==> config.mk <==
export PLATFORM = ihp-sg13g2
export DESIGN_NAME = demux1x2_stream32
export DESIGN_NICKNAME = d
export VERILOG_FILES = /design/src/rtl/demux1x2_stream32.sv
export SDC_FILE = /design/constraint.sdc
export NUM_CORES = 1
export LEC_CHECK = 0
export ABC_CLOCK_PERIOD_IN_PS = 5650
export BUFFER_PORTS_ARGS = -buffer_cell sg13g2_buf_2
export CELL_PAD_IN_SITES_DETAIL_PLACEMENT = 1
export CELL_PAD_IN_SITES_GLOBAL_PLACEMENT = 1
export CORE_MARGIN = 22
export CORE_UTILIZATION = 40
export DETAILED_ROUTE_END_ITERATION = 10
export PLACE_DENSITY_LB_ADDON = 0.1
export SETUP_SLACK_MARGIN = 0.4
export SKIP_CTS_REPAIR_TIMING = 1
export SYNTH_ARGS = -nofsm -noshare
export SYNTH_HDL_FRONTEND = slang
export SYNTH_SLANG_ARGS = --single-unit
==> constraint.sdc <==
create_clock -name clk -period 5.65 [get_ports clk]
set_input_delay 1.4125 -clock clk [delete_from_list [all_inputs] [get_ports clk]]
set_output_delay 1.4125 -clock clk [all_outputs]
set_load 0.05 [all_outputs]
==> src/rtl/demux1x2_stream32.sv <==
// rtl/demux1x2_stream32.sv - registered 1-to-2 stream demux; optional per-channel word counters via DEMUX_WORD_COUNT_EN
module demux1x2_stream32 #(
    parameter int WIDTH = 32,
    parameter int CNT_W = 16
) (
    input  logic             clk,
    input  logic             rst,
    input  logic [WIDTH-1:0] a,
    input  logic             selection,
    input  logic             a_valid,
    output logic             a_ready,
    output logic [WIDTH-1:0] y0,
    output logic             y0_valid,
    input  logic             y0_ready,
    output logic [WIDTH-1:0] y1,
    output logic             y1_valid,
    input  logic             y1_ready,
    output logic [CNT_W-1:0] cnt0,
    output logic [CNT_W-1:0] cnt1
);

    // Each channel is a one-entry register; its valid bit is the EMPTY/FULL state.
    logic             y0_valid_q, y0_valid_d;
    logic             y1_valid_q, y1_valid_d;
    logic [WIDTH-1:0] y0_q, y0_d;
    logic [WIDTH-1:0] y1_q, y1_d;

    logic can_take0, can_take1;
    logic take0, take1;
    logic out_fire0, out_fire1;

    // Handshake decode: a channel can accept when empty or draining this cycle.
    always_comb begin
        can_take0 = !y0_valid_q || y0_ready;
        can_take1 = !y1_valid_q || y1_ready;
        a_ready   = selection ? can_take1 : can_take0;
        take0     = a_valid && a_ready && !selection;
        take1     = a_valid && a_ready &&  selection;
        out_fire0 = y0_valid_q && y0_ready;
        out_fire1 = y1_valid_q && y1_ready;
    end

    // State register: channel valids and held words, cleared asynchronously.
    always_ff @(posedge clk or posedge rst) begin
        if (rst) begin
            y0_valid_q <= 1'b0;
            y1_valid_q <= 1'b0;
            y0_q       <= '0;
            y1_q       <= '0;
        end else begin
            y0_valid_q <= y0_valid_d;
            y1_valid_q <= y1_valid_d;
            y0_q       <= y0_d;
            y1_q       <= y1_d;
        end
    end

    // Next state: a new word wins over a drain, so fill+drain keeps the channel full.
    always_comb begin
        y0_d       = y0_q;
        y1_d       = y1_q;
        y0_valid_d = y0_valid_q;
        y1_valid_d = y1_valid_q;
        if (take0) begin
            y0_d       = a;
            y0_valid_d = 1'b1;
        end else if (out_fire0) begin
            y0_valid_d = 1'b0;
        end
        if (take1) begin
            y1_d       = a;
            y1_valid_d = 1'b1;
        end else if (out_fire1) begin
            y1_valid_d = 1'b0;
        end
    end

    // Outputs come straight from the registers.
    always_comb begin
        y0       = y0_q;
        y1       = y1_q;
        y0_valid = y0_valid_q;
        y1_valid = y1_valid_q;
    end

`ifdef DEMUX_WORD_COUNT_EN
    logic [CNT_W-1:0] cnt0_q, cnt1_q;

    // Delivered-word counters, wrapping freely; only reset clears them.
    always_ff @(posedge clk or posedge rst) begin
        if (rst) begin
            cnt0_q <= '0;
            cnt1_q <= '0;
        end else begin
            if (out_fire0) cnt0_q <= cnt0_q + CNT_W'(1);
            if (out_fire1) cnt1_q <= cnt1_q + CNT_W'(1);
        end
    end

    assign cnt0 = cnt0_q;
    assign cnt1 = cnt1_q;
`else
    assign cnt0 = '0;
    assign cnt1 = '0;
`endif

endmodule

# Yosys cells after proc, flatten, opt, wreduce, memory -nomap -nowiden

Cells that the tools add are included.

Reduce and logical (&&, ||, !) cells: 12
Muxes and demuxes: 5

Operators with widths:

| operator           | count |
|---|---|
| logical AND 1 bit  | 5 |
| 2-to-1 mux 1 bit   | 5 |
| nonzero test 2 bit | 2 |
| zero test 1 bit    | 3 |
| logical OR 1 bit   | 2 |

Output and inout port bits: 99
Logic and storage cells: 21
Register bits after elaboration: 66

# Logic depth before layout (Yosys ltp)

Depth in word-level cells: 6
Depth in mapped cells: 5

# Worst setup path after synthesis

OpenSTA, ideal clock, no wires.

Kind: input to output
From: input y0_ready
To: output a_ready
Arrival: 1.855 ns
Cell stages on the path: 3
Path buffers: 0
Data required time: 4.238 ns
Setup slack: 2.382 ns
Cell sequence: nand2b_2 -> nor2_1 -> a21oi_1

Longest elaborated chain between the ends: 2

Ends and longest elaborated chain:

| element          | RTL line | RTL |
|---|---|---|
| start, declared  | 14       | `input logic y0_ready,` |
| logical OR 1 bit | 34       | `can_take0 = !y0_valid_q \|\| y0_ready;` |
| 2-to-1 mux 1 bit | 36       | `a_ready = selection ? can_take1 : can_take0;` |
| end, declared    | 11       | `output logic a_ready,` |

No other way between the ends.

# Worst setup path in the final report

Same ends and word-level chain as after synthesis.

==> results.cfg <==
[routing]
drc = 0
wl_per_cell_um = 33.1
wirelength_um = 10800
vias = 1653
first_pass_iters = 3
vias_per_cell = 5.07
drt-initial-drc-count = 49
ant_nets = 0

[timing]
rsz0062_at_grt = no
finClkSkew_ns = 0.00322
tightest_slew_ns = 0.341
relSlewSlack = 0.864
hold_viol_final = 0
finalMaxSlewViolations = 0
fanout_violations = 1
fin_crit_sh = 0.574
fin_ws_ns = 2.41
setup_tns_ns = 0
max_freq_mhz = 309
setup_viol = 0
hold_slack_ns = 0.315
period_needed_ns = 3.24

[power_and_ir_drop]
irDropWorstVdd_v = 0.00170
p_int_mw = 1.04
p_sw_frac = 0.264
power.switching_mw = 0.375
combPwrFrac = 0.218
clkPwrFrac = 0.252
pwr-share-seq = 0.530
powerDensity_nw_per_um2 = 226
power.leakage_nw = 393

[clocking]
numCtsBuffers = 17
cts_buffer_depth = 2
clock_sinks = 66
root_buffer = buf_4
cts_tree = built
path_clk_slew_ns = 0.03
htreeDepth = 4
clk_latency_ns = 0.33

[min_path]
min-delay-path-class = reg -> reg
hold_start = y0_valid$_DFFE_PP0P_
hold_end = y0_valid$_DFFE_PP0P_
min_path_cells = 2

[global_route]
overflow = 0
grt_pass1_wl_um = 15500
grt_max_degree = 17
antenna_found_initial = 0
grt_use_total = 0.0619
first_global_vias = 1980

[critical_path]
r2r-start = y0_valid$_DFFE_PP0P_
timing.rr.end = y0[30]$_DFFE_PP0P_
cp.required_ns = 4.24
crit_path_max_incr_delay_ns = 0.14
endpoint_kind = output pin
crit_chain = buf_2, nand2b_2, nor2_1, a21oi_1, buf_2
startpoint_type = input port
reg2reg_slack_ns = 4.29
critPathKind = in -> out
cp_max_fo = 3
slowest_stage = buf_2
cp_top_family = buffers and inverters
crit_buf_inv = 2
path_common_cell = buf_2
cp.arrival_ns = 1.83
r2r_cells = 5

[logic_synthesis]
synth_cell_types = 17
ys_seq_area_frac = 0.650
syn_area_um2 = 4970
yosysWarnings = 1
synth_seq_cells = 66
syn_avg_cell_area_um2 = 27.5
synth_cells = 181

[outcome]
violations = fanout limit
status = finished with violations

[finish]
nFillCells = 750
diodes = 0
instances_no_fill = 326
syn_to_final_growth_pct = 26.2
layout-drive-gt1-share = 0.387
nets = 352
final_util = 0.514

[floorplanning]
n_tap_cell = 0
ioPinCount = 137
chipWidth_um = 155
start_util = 0.407
fp.coreArea_um2 = 12200
die-area_um2 = 24200
die_h_um = 155
fp-row-count = 29

[placed_design]
dp_slack_ns = 2.41
routabilityCongestion = 0.585
placedCellCount = 295
portBuffers = 104
hpwl_um = 8740

[job]
maxCapViolCount = 0
-- routing by layer --
metal	GRT usage	up-vias	routed length, um
Metal1	-	886	-
Metal2	0.150	765	5810
Metal3	0.103	2	4990
Metal4	0	0	5
Metal5	0	-	0
-- power by group through the flow --
stage	clock network [mW]	registers (mW)	logic (mW)
after floorplan	0	0.891	0.0930
after global placement	0	0.758	0.311
after detailed placement	0	0.759	0.312
after CTS	0.366	0.754	0.313
after global routing	0.382	0.759	0.326
final	0.358	0.753	0.310
-- worst register-to-register path: stages, from the launching register on --
cell	delay (ns)
dfrbpq_1	0.20
nand2b_2	0.05
nand3b_1	0.30
buf_1	0.26
buf_1	0.24
mux2_2	0.19
-- cell families after synthesis --
family | count (synthesis) | synth area share
compound gates | 2 | 0.00365
buf+inv | 41 | 0.0953
simple gates | 7 | 0.0150
flops | 66 | 0.650
other cells | 1 | 0.00146
mux | 64 | 0.234
-- registers in the layout (all words and copies together), names as in the netlist --
register / flops
y0: 32
y0_valid: 1
y1: 32
y1_valid: 1
-- cell usage in the layout, fill, tap and decap left out --
cell / instances
mux2_1: 62
buf_4: 1
dfrbpq_1: 66
buf_1: 18
nand2b_2: 1
mux2_2: 2
inv_1: 16
nor2_1: 1
buf_2: 104
a21oi_1: 1
nand2_1: 1
nand3b_1: 1
nor2_2: 1
buf_8: 16
tielo: 32
o21ai_1: 1
nor2b_2: 1
nand2b_1: 1
-- cell usage after synthesis --
cell	n	area (um^2)
nand2b_1	1	9.07
dfrbpq_1	66	3230
nand2_1	1	7.26
nand2b_2	1	14.5
tielo	1	7.26
nor2b_2	1	12.7
mux2_1	62	1120
o21ai_1	1	9.07
buf_8	4	94.3
nor2_2	1	10.9
buf_16	3	136
mux2_2	2	39.9
inv_1	2	10.9
a21oi_1	1	9.07
nor2_1	1	7.26
buf_1	32	232
nand3b_1	1	12.7
-- stage by stage --
step | power [mW] | cell area [um^2]
CTS | 1.43 | 6280
global placement | 1.07 | 5810
finish | 1.42 | 6280
detailed placement | 1.07 | 5810
global route | 1.47 | 6280
floorplan | 0.984 | 5200
-- area by class of cell --
class / count / area (um^2) / share of cell area
clock buffer: 17 / 392 / 0.0624
sequential: 66 / 3230 / 0.515
timing repair buffer: 122 / 1070 / 0.171
clock inverter: 14 / 76.2 / 0.0121
multi-input combinational: 73 / 1260 / 0.200
tie: 32 / 232 / 0.0370
inverter: 2 / 10.9 / 0.00173
-- worst max path at each step --
| stage | endpoint | cells past startpoint | from |
|---|---|---|---|
| final | a_ready | 5 | y0_ready |
| after global routing | a_ready | 5 | y0_ready |
| after CTS | a_ready | 5 | y0_ready |
| after detailed placement | a_ready | 5 | y0_ready |
| after global placement | a_ready | 5 | y0_ready |
| after floorplan | a_ready | 3 | y0_ready |
No activity file was read; power rests on OpenSTA's default activity.
